[config.mk]
export PLATFORM = asap7
export DESIGN_NAME = uart_tx_param_flat
export DESIGN_NICKNAME = d
export VERILOG_FILES = /design/src/rtl/uart_tx_param_if.sv /design/src/rtl/uart_tx_param.sv /design/src/flat_wrapper.sv
export SDC_FILE = /design/constraint.sdc
export NUM_CORES = 1
export LEC_CHECK = 0
export ABC_AREA = 1
export BUFFER_PORTS_ARGS = -buffer_cell BUFx4_ASAP7_75t_R
export CORE_MARGIN = 1
export CORE_UTILIZATION = 30
export CORNER = BC
export DETAILED_ROUTE_END_ITERATION = 10
export GPL_TIMING_DRIVEN = 0
export SYNTH_ARGS = -nofsm -noshare
export SYNTH_HDL_FRONTEND = slang
export SYNTH_SLANG_ARGS = --single-unit
[constraint.sdc]
# times in ps, capacitances in fF
create_clock -name clk -period 200 [get_ports clk]
set_input_delay 20 -clock clk [delete_from_list [all_inputs] [get_ports clk]]
set_output_delay 20 -clock clk [all_outputs]
set_load 5 [all_outputs]
[src/rtl/uart_tx_param_if.sv]
// Host-side handshake bundle for the parametrised UART transmitter.
// The host drives tx_valid/tx_data; the transmitter answers with tx_ready.
interface uart_tx_param_if #(
    parameter int DATA_W = 8
);
    logic              tx_valid;
    logic [DATA_W-1:0] tx_data;
    logic              tx_ready;

    modport master (output tx_valid, output tx_data, input tx_ready);
    modport slave  (input tx_valid, input tx_data, output tx_ready);
endinterface

[src/rtl/uart_tx_param.sv]
// Parametrised UART transmitter: start bit, DATA_W data bits LSB first, optional parity,
// 1 or 2 stop bits, with bit timing taken from an external 1x baud tick.
module uart_tx_param #(
    parameter int DATA_W     = 8,
    parameter int PARITY_EN  = 0,
    parameter int PARITY_ODD = 0,
    parameter int STOP_BITS  = 1
) (
    input  logic                clk,
    input  logic                rst_n,
    input  logic                en,
    uart_tx_param_if.slave      bus,
    input  logic                baud_tick_1x,
    output logic                tx_busy,
    output logic                tx_done,
    output logic                tx_line
);
    localparam int CNT_W = $clog2(DATA_W + 1);
    localparam logic [CNT_W-1:0] LAST_BIT  = CNT_W'(DATA_W);
    localparam logic [1:0]       LAST_STOP = 2'(STOP_BITS);

    typedef enum logic [2:0] {
        IDLE, READY, START, DATA, PARITY, STOP
    } state_t;

    state_t            state_reg;
    logic [DATA_W-1:0] shift_reg;
    logic              parity_reg;
    logic [CNT_W-1:0]  bit_cnt_reg;
    logic [1:0]        stop_cnt_reg;
    logic              ready_reg;
    logic              busy_reg;
    logic              done_reg;
    logic              line_reg;
    logic              accept;

    assign accept       = bus.tx_valid & ready_reg;
    assign bus.tx_ready = ready_reg;
    assign tx_busy      = busy_reg;
    assign tx_done      = done_reg;
    assign tx_line      = line_reg;

    always_ff @(posedge clk or negedge rst_n) begin
        if (!rst_n) begin
            state_reg    <= IDLE;
            shift_reg    <= '0;
            parity_reg   <= 1'b0;
            bit_cnt_reg  <= '0;
            stop_cnt_reg <= '0;
            ready_reg    <= 1'b0;
            busy_reg     <= 1'b0;
            done_reg     <= 1'b0;
            line_reg     <= 1'b1;
        end else begin
            done_reg <= 1'b0;
            case (state_reg)
                IDLE: begin
                    ready_reg <= 1'b0;
                    line_reg  <= 1'b1;
                    if (en) begin
                        state_reg <= READY;
                        ready_reg <= 1'b1;
                    end
                end

                READY: begin
                    // A handshake already offered by tx_ready is honoured even if en drops
                    // in the same cycle; the frame then completes and the block idles.
                    if (accept) begin
                        shift_reg   <= bus.tx_data;
                        parity_reg  <= (^bus.tx_data) ^ (PARITY_ODD != 0);
                        busy_reg    <= 1'b1;
                        ready_reg   <= 1'b0;
                        bit_cnt_reg <= '0;
                        state_reg   <= START;
                    end else if (!en) begin
                        ready_reg <= 1'b0;
                        state_reg <= IDLE;
                    end else begin
                        ready_reg <= 1'b1;
                    end
                end

                START: begin
                    // The line is still high until the first tick; the second tick ends the start bit.
                    if (baud_tick_1x) begin
                        if (line_reg) begin
                            line_reg <= 1'b0;
                        end else begin
                            line_reg    <= shift_reg[0];
                            shift_reg   <= shift_reg >> 1;
                            bit_cnt_reg <= CNT_W'(1);
                            state_reg   <= DATA;
                        end
                    end
                end

                DATA: begin
                    if (baud_tick_1x) begin
                        if (bit_cnt_reg == LAST_BIT) begin
                            if (PARITY_EN != 0) begin
                                line_reg  <= parity_reg;
                                state_reg <= PARITY;
                            end else begin
                                line_reg     <= 1'b1;
                                stop_cnt_reg <= 2'd1;
                                state_reg    <= STOP;
                            end
                        end else begin
                            line_reg    <= shift_reg[0];
                            shift_reg   <= shift_reg >> 1;
                            bit_cnt_reg <= bit_cnt_reg + CNT_W'(1);
                        end
                    end
                end

                PARITY: begin
                    if (baud_tick_1x) begin
                        line_reg     <= 1'b1;
                        stop_cnt_reg <= 2'd1;
                        state_reg    <= STOP;
                    end
                end

                STOP: begin
                    if (baud_tick_1x) begin
                        if (stop_cnt_reg == LAST_STOP) begin
                            done_reg <= 1'b1;
                            busy_reg <= 1'b0;
                            if (en) begin
                                ready_reg <= 1'b1;
                                state_reg <= READY;
                            end else begin
                                state_reg <= IDLE;
                            end
                        end else begin
                            stop_cnt_reg <= stop_cnt_reg + 2'd1;
                        end
                    end
                end

                default: begin
                    state_reg <= IDLE;
                    line_reg  <= 1'b1;
                    ready_reg <= 1'b0;
                    busy_reg  <= 1'b0;
                end
            endcase
        end
    end
endmodule

[src/flat_wrapper.sv]
// flat-port wrapper written by rule: the top's interface ports become plain ports
module uart_tx_param_flat 
#(
    parameter int DATA_W     = 8,
    parameter int PARITY_EN  = 0,
    parameter int PARITY_ODD = 0,
    parameter int STOP_BITS  = 1
)
  (clk, rst_n, en, baud_tick_1x, tx_busy, tx_done, tx_line, bus_tx_valid, bus_tx_data, bus_tx_ready);
  uart_tx_param_if #(.DATA_W(DATA_W)) bus_i ();
  input  logic clk;
  input  logic rst_n;
  input  logic en;
  input  logic baud_tick_1x;
  output logic tx_busy;
  output logic tx_done;
  output logic tx_line;
  input wire logic [$bits(bus_i.tx_valid)-1:0] bus_tx_valid;
  input wire logic [$bits(bus_i.tx_data)-1:0] bus_tx_data;
  output wire logic [$bits(bus_i.tx_ready)-1:0] bus_tx_ready;
  assign bus_i.tx_valid = bus_tx_valid;
  assign bus_i.tx_data = bus_tx_data;
  assign bus_tx_ready = bus_i.tx_ready;
  uart_tx_param #(.DATA_W(DATA_W), .PARITY_EN(PARITY_EN), .PARITY_ODD(PARITY_ODD), .STOP_BITS(STOP_BITS)) u_core (.clk(clk), .rst_n(rst_n), .en(en), .bus(bus_i), .baud_tick_1x(baud_tick_1x), .tx_busy(tx_busy), .tx_done(tx_done), .tx_line(tx_line));
endmodule
* Word-level counts from Yosys, hierarchy flattened
Index checks and enable logic that the tools add are counted.
Word-level totals: bits in registers 21, input port bits 13, output and inout bits 4, logic and storage cells 95
Operators by class: $add $sub $neg 2, equality and inequality tests 20, multiplexer cells 49, bitwise gates (word level) 4, reduce and logical (&&, ||, !) cells 12
Operators by type and width (number):
- two-way mux 8 bit | 5
- two-way mux 3 bit | 10
- case mux 8 bit (3 select lines) | 1
- two-way mux 4 bit | 5
- inequality test 2 bit (second input constant) | 9
- case mux 3 bit (6 select lines) | 1
- two-way mux 1 bit | 17
- case mux 4 bit (3 select lines) | 1
- AND reduction 4 bit | 3
- AND reduction 6 bit | 2
- two-way mux 2 bit | 5
- AND reduction 9 bit | 1
- case mux 1 bit (4 select lines) | 2
- equality test 3 x 2 -> 1 bit (second input constant) | 2
- equality test 3 bit (second input constant) | 2
- inequality test 2 x 1 -> 1 bit (second input constant) | 3
- case mux 2 bit (3 select lines) | 1
- nonzero test 3 bit | 2
- adder 4 x 1 -> 4 bit (second input constant) | 1
- equality test 4 bit (second input constant) | 1
- OR reduction 4 bit | 1
- equality test 3 x 1 -> 1 bit (second input constant) | 1
- logical NOT 3 bit | 1
- inequality test 3 x 2 -> 1 bit (second input constant) | 1
- 7 further kinds | 9

* Depth between registers and ports, before layout
Gate-level depths: netlist of the first run.
depth in word-level cells 4, gate-level depth with buffers 11, mapped depth without buffers 9

* Least setup slack after synthesis of the first run
No wires, ideal clock.
kind register to register, start point register u_core.state_reg[0], end point register u_core.bit_cnt_reg[1], library setup time 14.7 ps, arrival 165.0 ps, data required time 185.3 ps, setup slack 20.3 ps, stages on the path, launching flop included 12, path buffers 2, period minus slack after synthesis 179.7 ps, cells stage by stage DFFASRHQNx1 > BUFx6f > INVx8 > NAND2x2 > NOR2x2 > NAND2x2 > NAND2x2 > INVx2 > NAND2x2 > BUFx12f > NOR2x2 > NOR2x2
Between the ends: cells in the longest elaborated chain, start to end 3, elaborated cells on any way between the ends 11, those cells by class eq/ne: 8; mux: 1; reduce/logical: 2
RTL lines:
- from (decl) | RTL line uart_tx_param.sv:26 | state_t state_reg;
- from (signal assigned) | RTL line uart_tx_param.sv:45 | state_reg <= IDLE;
- from (signal assigned) | RTL line uart_tx_param.sv:61 | state_reg <= READY;
- from (signal assigned) | RTL line uart_tx_param.sv:75 | state_reg <= START;
- equality test 3 x 2 -> 1 bit / equality test 3 x 1 -> 1 bit (equally long branches) | RTL line uart_tx_param.sv:56 | case (state_reg)
- inequality test 2 bit (no line) (tied with other cells)
- AND reduction 6 bit (no line)
- to (signal assigned) | RTL line uart_tx_param.sv:112 | bit_cnt_reg <= bit_cnt_reg + CNT_W'(1);
- to (decl) | RTL line uart_tx_param.sv:29 | logic [CNT_W-1:0] bit_cnt_reg;
Several ways; a longest one is shown, not always the timed one. A chain may end at the register's enable or synchronous reset.

* Final worst setup path of the first run
start point register u_core.state_reg[2], end point register u_core.shift_reg[3]
Between the ends: cells in the longest elaborated chain, start to end 3, elaborated cells on any way between the ends 11, those cells by class eq/ne: 8; mux: 1; reduce/logical: 2
RTL lines:
- equality test 3 x 2 -> 1 bit / equality test 3 x 1 -> 1 bit (equally long branches) | RTL line uart_tx_param.sv:56
- inequality test 2 bit (no line) (tied with other cells)
- AND reduction 6 bit (no line)
- to (signal assigned) | RTL line uart_tx_param.sv:70 | shift_reg <= bus.tx_data;
- to (signal assigned) | RTL line uart_tx_param.sv:91 | shift_reg <= shift_reg >> 1;
- to (signal assigned) | RTL line uart_tx_param.sv:111 | shift_reg <= shift_reg >> 1;
- to (decl) | RTL line uart_tx_param.sv:27 | logic [DATA_W-1:0] shift_reg;
Several ways; a longest one is shown, not always the timed one.

==> flow_summary.json, run 1 <==
{
  "status": "complete, no violations",
  "fin_skew_ps": 2.86,
  "yosysSeqAreaShare_pct": 31.5,
  "synthCells": 186,
  "wl_m3_um": 215,
  "hold_viol": 0,
  "grt_pass1_vias": 1570,
  "async_flop_share_pct": 100,
  "end_kind": "flop",
  "slew_viol_final": 0,
  "gr-usage-all-layers_pct": 4.36,
  "whs_path_depth": 3,
  "start_util_pct": 31.1,
  "fp.dieH_um": 11.2,
  "ir_drop_v": 0.00721,
  "dr.first_iter.drc_count": 15,
  "synth.top_cell.area_share_pct": 31.5,
  "path_clk_slew_ps": 29,
  "port_buffers": 15,
  "root_buffer": "BUFx2",
  "largest_reg_flops": 8,
  "grt_pass1_wl_um": 694,
  "dieArea_um2": 125,
  "vias": 1661,
  "area_growth_pct": 24.4,
  "gp_congestion": 0.509,
  "r2r_cells": 8,
  "gr-total-overflow": 0,
  "htreeDepth": 1,
  "vias_per_cell": 5.41,
  "ant_nets": 0,
  "p_leak_uw": 0.0176,
  "synthDistinctLibCells": 28,
  "syn_area_um2": 25.3,
  "hold_slack_ps": 2.31,
  "cpPeakStageDelay_ps": 46,
  "finalCritPeriodShare_pct": 97.4,
  "min_to": "u_core.shift_reg[7]$_DFFE_PN0P_",
  "fmax_mhz": 5130,
  "num_antenna_cells": 0,
  "clock_latency_ps": 36,
  "ys_seq_elements": 21,
  "yosys_most_used_dff": "DFFASRHQNx1",
  "cap_violations": 0,
  "rows": 33,
  "clk_path_buf_depth": 2,
  "wl_per_cell_um": 1.41,
  "tightest_slew_ps": 69.4,
  "nets": 255,
  "min_path_type": "input pin to flop",
  "pin_count": 17,
  "wl_m4_um": 13,
  "min_period_ps": 195,
  "r2r-end": "u_core.shift_reg[3]$_DFFE_PN0P_",
  "synthTopCellsByCount": "24 x NOR2x1, 22 x NAND2x1, 21 x DFFASRHQNx1, 20 x NOR2x2, 15 x OAI21x1",
  "crit_chain": "BUFx6f, INVx4, NOR2x2, NAND2x2, NAND2x2, BUFx3, OA21x2, NOR2x2",
  "fp.coreArea_um2": 81.3,
  "wl_um": 434,
  "yosysMostFrequentCell": "NOR2x1",
  "power.density_mw_per_mm2": 49300,
  "required_ps": 224,
  "worst-setup-path-type": "flop to flop",
  "reg2reg_setup_slack_ps": 5,
  "grt_max_degree": 21,
  "drcViolationCount": 0,
  "wirelength_m2_um": 184,
  "cts.sinks": 21,
  "layout_setup_ws_ps": 5.24,
  "worstHoldStart": "bus_tx_data[7]",
  "synth_warnings": 1,
  "fp.dieW_um": 11.2,
  "avgSynthCellArea_um2": 0.136,
  "arrival_ps": 218,
  "post-place-ws_ps": 6.57,
  "setup_tns_ps": 0,
  "cts_buffers": 3,
  "fillers": 423,
  "firstDrtPassIters": 3,
  "setup_viol": 0,
  "crit_fanout": 10,
  "tritoncts": "done",
  "yosysTopAreaCell": "DFFASRHQNx1",
  "synth.area.top_cells": "DFFASRHQNx1 31%, NOR2x2 12%, NOR2x1 8.3%, NAND2x1 7.6%, OAI21x1 6.9%",
  "start_kind": "flop",
  "max_slew_margin_pct": 78.3,
  "dp.final_hpwl_um": 324,
  "slowest_stage": "DFFASRHQNx1",
  "r2r-start": "u_core.state_reg[2]$_DFFE_PN0P_",
  "drive_gt1_share_pct": 39.4
}
worst max path at each step:
stage                                    start                                 to  slack, ps
3_5_place_dp   u_core.state_reg[0]$_DFFE_PN0P_    u_core.shift_reg[2]$_DFFE_PN0P_          7
6_report       u_core.state_reg[2]$_DFFE_PN0P_    u_core.shift_reg[3]$_DFFE_PN0P_          5
4_1_cts        u_core.state_reg[0]$_DFFE_PN0P_    u_core.shift_reg[2]$_DFFE_PN0P_          3
2_1_floorplan  u_core.state_reg[0]$_DFFE_PN0P_  u_core.bit_cnt_reg[1]$_DFFE_PN0P_         20
3_3_place_gp   u_core.state_reg[0]$_DFFE_PN0P_    u_core.shift_reg[2]$_DFFE_PN0P_          7
5_1_grt        u_core.state_reg[1]$_DFFE_PN0P_    u_core.shift_reg[3]$_DFFE_PN0P_       -0.3
area by class of cell:
class,instances,area (um2),area share (%)
tie,21,0.919,2.92
clock buffer,4,0.452,1.44
inverter,20,1.15,3.66
timing repair buffer,31,2.93,9.31
multi-input combinational,135,15.0,47.8
sequential,21,7.96,25.3
buffer,9,1.11,3.52
tap,66,1.92,6.11
routing by layer:
layer | part of all wire [%] | track usage (%) | up-vias
M1 | - | - | 673
M2 | 42 | 9.83 | 930
M3 | 50 | 8.85 | 39
M4 | 3.0 | 0.649 | 19
M5 | 4.6 | 1.85 | 0
M6 | 0 | 0 | 0
M7 | 0 | 0 | -
kinds of logic (layout without fill, tap and decap cells):
logic type      Yosys count  count (layout)  share of synthesized area (%)
simple gates             90              90                           39.8
compound gates           44              44                           19.0
xor+xnor                  1               1                          0.634
flops                    21              21                           31.5
buf+inv                  29              64                           8.93
other cells               1              21                          0.173
what timing repair did:
action                                 CTS  global route
resized for setup                        0             2
hold buffers                             4             0
setup endpoints to repair                0             8
endpoints found under the hold margin   21             0
setup buffers                            0            11
layout by cell type (no fill, tap or decap), drive strengths merged:
master | netlist | routed
OAI21 | 15 | 15
NAND2 | 31 | 31
INV | 20 | 20
TIEHI | 1 | 21
AOI21 | 7 | 7
AND3 | 4 | 4
NOR2 | 44 | 44
BUF | 9 | 44
AOI211 | 1 | 1
XOR2 | 1 | 1
AND2 | 3 | 3
AOI22 | 1 | 1
OR2 | 1 | 1
NOR3 | 1 | 1
NAND3 | 6 | 6
AO21 | 9 | 9
DFFASRHQN | 21 | 21
OA21 | 11 | 11
worst max-delay path, delay by kind of cell, from the launching register on:
family | cells | cell delay, ps
flops | 1 | 46
compound gates | 1 | 22
buf+inv | 3 | 53
simple gates | 4 | 56
where the power goes:
part / leakage (uW) / total, uW / internal [uW] / switching [uW]
clock network: 0.000359 / 107 / 54.4 / 52.9
logic: 0.0148 / 1140 / 478 / 662
registers: 0.00242 / 303 / 252 / 51.3
total: 0.0176 / 1550 / 785 / 767
through the flow:
stage | cell area, um2 | utilization (%) | power (uW) | instances
4_1_cts | 30.4 | 37.3 | 1480 | 295
3_3_place_gp | 29.6 | 36.4 | 1370 | 287
3_5_place_dp | 29.6 | 36.4 | 1380 | 287
6_report | 31.5 | 38.7 | 1550 | 307
2_1_floorplan | 26.2 | - | 1270 | 206
5_1_grt | 31.5 | 38.7 | 1610 | 307
Power figures use the tool's default switching activity.
==> run 2: changes to the inputs <==
--- a/config.mk
+++ b/config.mk
@@ -12,6 +12,7 @@
 export CORNER = BC
 export DETAILED_ROUTE_END_ITERATION = 10
 export GPL_TIMING_DRIVEN = 0
+export HOLD_SLACK_MARGIN = 5.0
 export SYNTH_ARGS = -nofsm -noshare
 export SYNTH_HDL_FRONTEND = slang
 export SYNTH_SLANG_ARGS = --single-unit
==> run 2 against run 1 <==
Compared with the run above:
- clock-buffer cell count unchanged
- clock power about the same
- critical path depth unchanged
- largest power group unchanged
- cell count unchanged
- global-route usage about the same
- die area unchanged
- sequential power about the same
- sequential share of layout area unchanged
- worst setup slack better by 0.12 ps
- non-clock buffer count unchanged
==> flow_summary.json, run 2 (same netlist as run 1, synthesis figures left out) <==
{
  "status": "complete, no violations",
  "max_slew_margin_pct": 77.1,
  "tightest_slew_ps": 73.1,
  "min_path_type": "input pin to flop",
  "end_kind": "flop",
  "stdcell_count": 307,
  "crit_fanout": 10,
  "htreeDepth": 1,
  "slew_viol_final": 0,
  "layout_commonest_cell": "NOR2x1",
  "vias": 1662,
  "path_clk_slew_ps": 28,
  "start_kind": "flop",
  "p_leak_uw": 0.0176,
  "arrival_ps": 219,
  "gp_congestion": 0.509,
  "ir_drop_v": 0.00722,
  "wl_m3_um": 216,
  "clk_path_buf_depth": 2,
  "start_util_pct": 31.1,
  "final_util_pct": 38.7,
  "worst-setup-path-type": "flop to flop",
  "fin_skew_ps": 2.75,
  "largest_reg_flops": 8,
  "final_cell_mix": "24 x NOR2x1, 22 x NAND2x1, 21 x DFFASRHQNx1, 21 x TIEHIx1, 20 x NOR2x2",
  "cts.sinks": 21,
  "rows": 33,
  "power.density_mw_per_mm2": 49300,
  "fillers": 426,
  "fp.coreArea_um2": 81.3,
  "pin_count": 17,
  "firstDrtPassIters": 3,
  "highest_layer": "M5",
  "setup_viol": 0,
  "fp.dieH_um": 11.2,
  "area_growth_pct": 24.4,
  "cts_buffers": 3,
  "root_buffer": "BUFx2",
  "hold_viol": 0,
  "dp.final_hpwl_um": 324,
  "grt_pass1_wl_um": 696,
  "dieArea_um2": 125,
  "fmax_mhz": 5140,
  "ant_nets": 0,
  "drcViolationCount": 0,
  "wl_m4_um": 16,
  "port_buffers": 15,
  "fp.dieW_um": 11.2,
  "grt_max_degree": 22,
  "wl_um": 432,
  "vias_per_cell": 5.41,
  "grt_pass1_vias": 1587,
  "num_antenna_cells": 0,
  "cap_violations": 0,
  "min_period_ps": 195,
  "nets": 255,
  "tritoncts": "done",
  "wirelength_m2_um": 181,
  "gr-usage-all-layers_pct": 4.39,
  "gr-total-overflow": 0,
  "clock_latency_ps": 36,
  "dp_cells": 287,
  "finalCritPeriodShare_pct": 97.3,
  "dr.first_iter.drc_count": 10,
  "wl_per_cell_um": 1.41,
  "required_ps": 224,
  "drive_gt1_share_pct": 39.4
}
[run 2: cell counts in the layout (fill, tap and decap cells not counted)]
Identical to the previous run, type by type.
[run 2: metal layers]
layer / vias up / track usage, %
M7: - / 0
M6: 0 / 0
M5: 0 / 1.79
M4: 18 / 0.649
M3: 40 / 8.98
M2: 931 / 9.86
M1: 673 / -
[run 2: timing repair]
item | 4_1_cts | 5_1_grt
setup buffers | 0 | 11
endpoints found under the setup margin | 0 | 8
resized for setup | 0 | 2
endpoints found under the hold margin | 23 | 0
hold buffers | 4 | 0
[run 2: path summary, 6_finish.rpt]
| kind | end | slack, ps | depth (start not counted) | startpoint |
|---|---|---|---|---|
| worst min-delay path | u_core.tx_line$_DFFE_PN1P_ | 7 | 3 | baud_tick_1x |
| worst max-delay path | u_core.shift_reg[3]$_DFFE_PN0P_ | 5 | 8 | u_core.state_reg[2]$_DFFE_PN0P_ |
| worst min register to register | u_core.tx_busy$_DFFE_PN0P_ | 39 | 1 | u_core.tx_busy$_DFFE_PN0P_ |
| max in group asynchronous | u_core.tx_line$_DFFE_PN1P_ | 145 | 3 | rst_n |
| min in group asynchronous | u_core.shift_reg[1]$_DFFE_PN0P_ | 19 | 3 | rst_n |
| worst max register to register | u_core.shift_reg[3]$_DFFE_PN0P_ | 5 | 8 | u_core.state_reg[2]$_DFFE_PN0P_ |
[run 2: layout make-up]
cell class	instances	area, um2	share of cell area [%]
clock buffers	4	0.452	1.44
well taps	66	1.92	6.11
plain buffers	9	1.11	3.52
inverters	20	1.15	3.66
flip-flops and latches	21	7.96	25.3
tie cells	21	0.919	2.92
repair buffers	31	2.93	9.31
multi-input cells	135	15.0	47.8
[run 2: where the power goes]
group,switching [uW],internal (uW)
registers,51.3,252
clock network,53.4,54.4
logic,662,478
total,766,784
[run 2: metrics by stage]
| stage | total power (uW) | setup WS, ps | hold WS (ps) | setup TNS [ps] | cell area, um2 |
|---|---|---|---|---|---|
| after floorplan | 1270 | 20.3 | -5.79 | 0 | 26.2 |
| after global placement | 1370 | 7.22 | 28.4 | 0 | 29.6 |
| after detailed placement | 1380 | 6.57 | 28.5 | 0 | 29.6 |
| after CTS | 1480 | 2.73 | 6.31 | 0 | 30.4 |
| after global routing | 1610 | -0.165 | 7.22 | -0.165 | 31.5 |
| final | 1550 | 5.36 | 6.95 | 0 | 31.5 |
[run 2: worst max-delay path: stages, from the launching register on]
cell	delay, ps
DFFASRHQNx1	46
BUFx6f	19
INVx4	12
NOR2x2	18
NAND2x2	18
NAND2x2	13
BUFx3	22
OA21x2	22
NOR2x2	7
==> run 3: changes to the inputs <==
--- a/config.mk
+++ b/config.mk
@@ -7,12 +7,14 @@
 export LEC_CHECK = 0
 export ABC_AREA = 1
 export BUFFER_PORTS_ARGS = -buffer_cell BUFx4_ASAP7_75t_R
+export CORE_ASPECT_RATIO = 0.7
 export CORE_MARGIN = 1
 export CORE_UTILIZATION = 30
 export CORNER = BC
 export DETAILED_ROUTE_END_ITERATION = 10
 export GPL_TIMING_DRIVEN = 0
 export HOLD_SLACK_MARGIN = 5.0
+export REMOVE_ABC_BUFFERS = 1
 export SYNTH_ARGS = -nofsm -noshare
 export SYNTH_HDL_FRONTEND = slang
 export SYNTH_SLANG_ARGS = --single-unit
==> run 3 against run 2 <==
Compared with the run above:
- sequential power about the same
- hold slack got worse by 0.54 ps
- first-iteration DRC count increased to 6.3 times the previous value
- worst setup slack improved by 2.5 ps
- critical path depth increased by 3
- cell count decreased by 4.2%
- clock skew decreased by 0.67 ps
- design area decreased by 1.3%
- wire length increased by 1.4%
==> flow_summary.json, run 3 (same netlist as run 1, synthesis figures left out) <==
{
  "min_path_type": "input pin to flop",
  "dr.first_iter.drc_count": 63,
  "p_leak_uw": 0.0176,
  "gp_congestion": 0.507,
  "tightest_slew_ps": 70.4,
  "min_period_ps": 192,
  "multi_input_area_um2": 15.2,
  "htreeDepth": 1,
  "wl_per_cell_um": 1.49,
  "slowest_stage": "DFFASRHQNx1",
  "power.density_mw_per_mm2": 50000,
  "root_buffer": "BUFx4",
  "largest_reg_flops": 8,
  "gr-total-overflow": 0,
  "max_slew_margin_pct": 78.0,
  "port_buffers": 16,
  "dieArea_um2": 126,
  "drcViolationCount": 0,
  "area_growth_pct": 22.8,
  "grt_pass1_vias": 1629,
  "finalCritPeriodShare_pct": 96.1,
  "cts.sinks": 21,
  "layout_setup_ws_ps": 7.85,
  "nets": 252,
  "vias": 1702,
  "path_clk_slew_ps": 19,
  "end_kind": "flop",
  "hold_viol": 0,
  "crit_chain": "BUFx3, INVx6, NAND2x2, NOR2x2, NAND2x2, NAND2x2, INVx3, NAND2x2, BUFx6f, NOR2x1, NOR2x1",
  "clk_path_buf_depth": 2,
  "rows": 28,
  "post-place-ws_ps": -76.6,
  "crit_fanout": 5,
  "worst-setup-path-type": "flop to flop",
  "firstDrtPassIters": 2,
  "crit_family": "simple AND/OR/NAND/NOR gates",
  "fp.dieH_um": 9.68,
  "cts_buffers": 3,
  "grt_max_degree": 22,
  "final_cell_mix": "23 x NOR2x1, 23 x NAND2x1, 21 x NOR2x2, 21 x DFFASRHQNx1, 21 x TIEHIx1",
  "pin_count": 17,
  "slew_viol_final": 0,
  "tritoncts": "done",
  "wl_um": 438,
  "required_ps": 227,
  "grt_pass1_wl_um": 747,
  "setup_viol": 0,
  "ant_nets": 0,
  "rsz0062_at_grt": "no",
  "gr-usage-all-layers_pct": 4.71,
  "vias_per_cell": 5.79,
  "fillers": 401,
  "cpPeakStageDelay_ps": 45,
  "hold_slack_ps": 6.41,
  "critPathBufInv": 4,
  "ir_drop_v": 0.00788,
  "drive_gt1_share_pct": 38.7,
  "status": "complete, no violations",
  "start_kind": "flop",
  "clock_latency_ps": 40,
  "fp.coreArea_um2": 82.5,
  "regArea_um2": 7.96,
  "fmax_mhz": 5200,
  "fp.dieW_um": 13.0,
  "start_util_pct": 30.7,
  "dp.final_hpwl_um": 302,
  "crit_top_cell": "NAND2x2",
  "p_total_uw": 1550,
  "cap_violations": 0,
  "num_antenna_cells": 0,
  "fin_skew_ps": 2.09,
  "arrival_ps": 219
}
==> run 3: cell count changes in the layout (fill, tap and decap cells not counted) <==
cell     change
NOR2x2       +1
BUFx3        -4
BUFx2        -5
BUFx12f      -1
NAND2x1      +1
BUFx6f       +2
INVx2        -1
INVx3        +1
NOR2x1       -1
BUFx4        +4
==> run 3: area by class of cell <==
cell class	instances	area share, %
clock buffers	4	1.74
inverters	20	3.75
multi-input cells	136	48.9
flip-flops and latches	21	25.6
well taps	56	5.26
tie cells	21	2.96
repair buffers	36	11.8
==> run 3: per-layer routing <==
layer  wire length (um)  part of all wire, %  vias up  track usage (%)
M7                    0                    0        -                0
M6                    0                    0        0                0
M5                   11                  2.5        0            0.898
M4                   34                  7.8       15             1.57
M3                  211                   48       71             9.10
M2                  182                   42      948             11.3
M1                    -                    -      668                -
==> run 3: worst reg2reg max path, stage delays in order, from the launching register on <==
cell and delay, ps:
DFFASRHQNx1 45, BUFx3 20, INVx6 9, NAND2x2 10
NOR2x2 15, NAND2x2 11, NAND2x2 14, INVx3 7
NAND2x2 12, BUFx6f 18, NOR2x1 11, NOR2x1 7
==> run 3: stage by stage <==
stage	util [%]	instances	setup TNS (ps)	cell area, um2
2_1_floorplan	-	197	-591	25.1
3_3_place_gp	34.4	269	-933	28.3
3_5_place_dp	34.4	269	-937	28.3
4_1_cts	37.5	293	0	30.9
5_1_grt	37.7	294	0	31.1
6_report	37.7	294	0	31.1
==> run 3: repair_timing <==
action                     4_1_cts  5_1_grt
hold endpoints to repair        23        0
setup buffers                   15        1
pin swaps                        4        2
gates cloned                     1        0
gates resized for setup          0        2
hold buffers                     4        0
setup endpoints to repair       18        5
==> run 3: final timing paths <==
path	start	end	slack [ps]	cells past startpoint
max	u_core.state_reg[1]$_DFFE_PN0P_	u_core.bit_cnt_reg[2]$_DFFE_PN0P_	8	11
min	baud_tick_1x	u_core.tx_line$_DFFE_PN1P_	6	3
max reg2reg	u_core.state_reg[1]$_DFFE_PN0P_	u_core.bit_cnt_reg[2]$_DFFE_PN0P_	8	11
min reg2reg	u_core.tx_busy$_DFFE_PN0P_	u_core.tx_busy$_DFFE_PN0P_	38	1
max in group asynchronous	rst_n	u_core.tx_line$_DFFE_PN1P_	150	3
min in group asynchronous	rst_n	u_core.state_reg[1]$_DFFE_PN0P_	15	3
==> run 3: power breakdown <==
| part | internal, uW | switching [uW] | leakage, uW |
|---|---|---|---|
| clock | 69.7 | 52.2 | 0.000457 |
| sequential | 253 | 53.2 | 0.00242 |
| combinational | 457 | 668 | 0.0147 |
| total | 779 | 773 | 0.0176 |
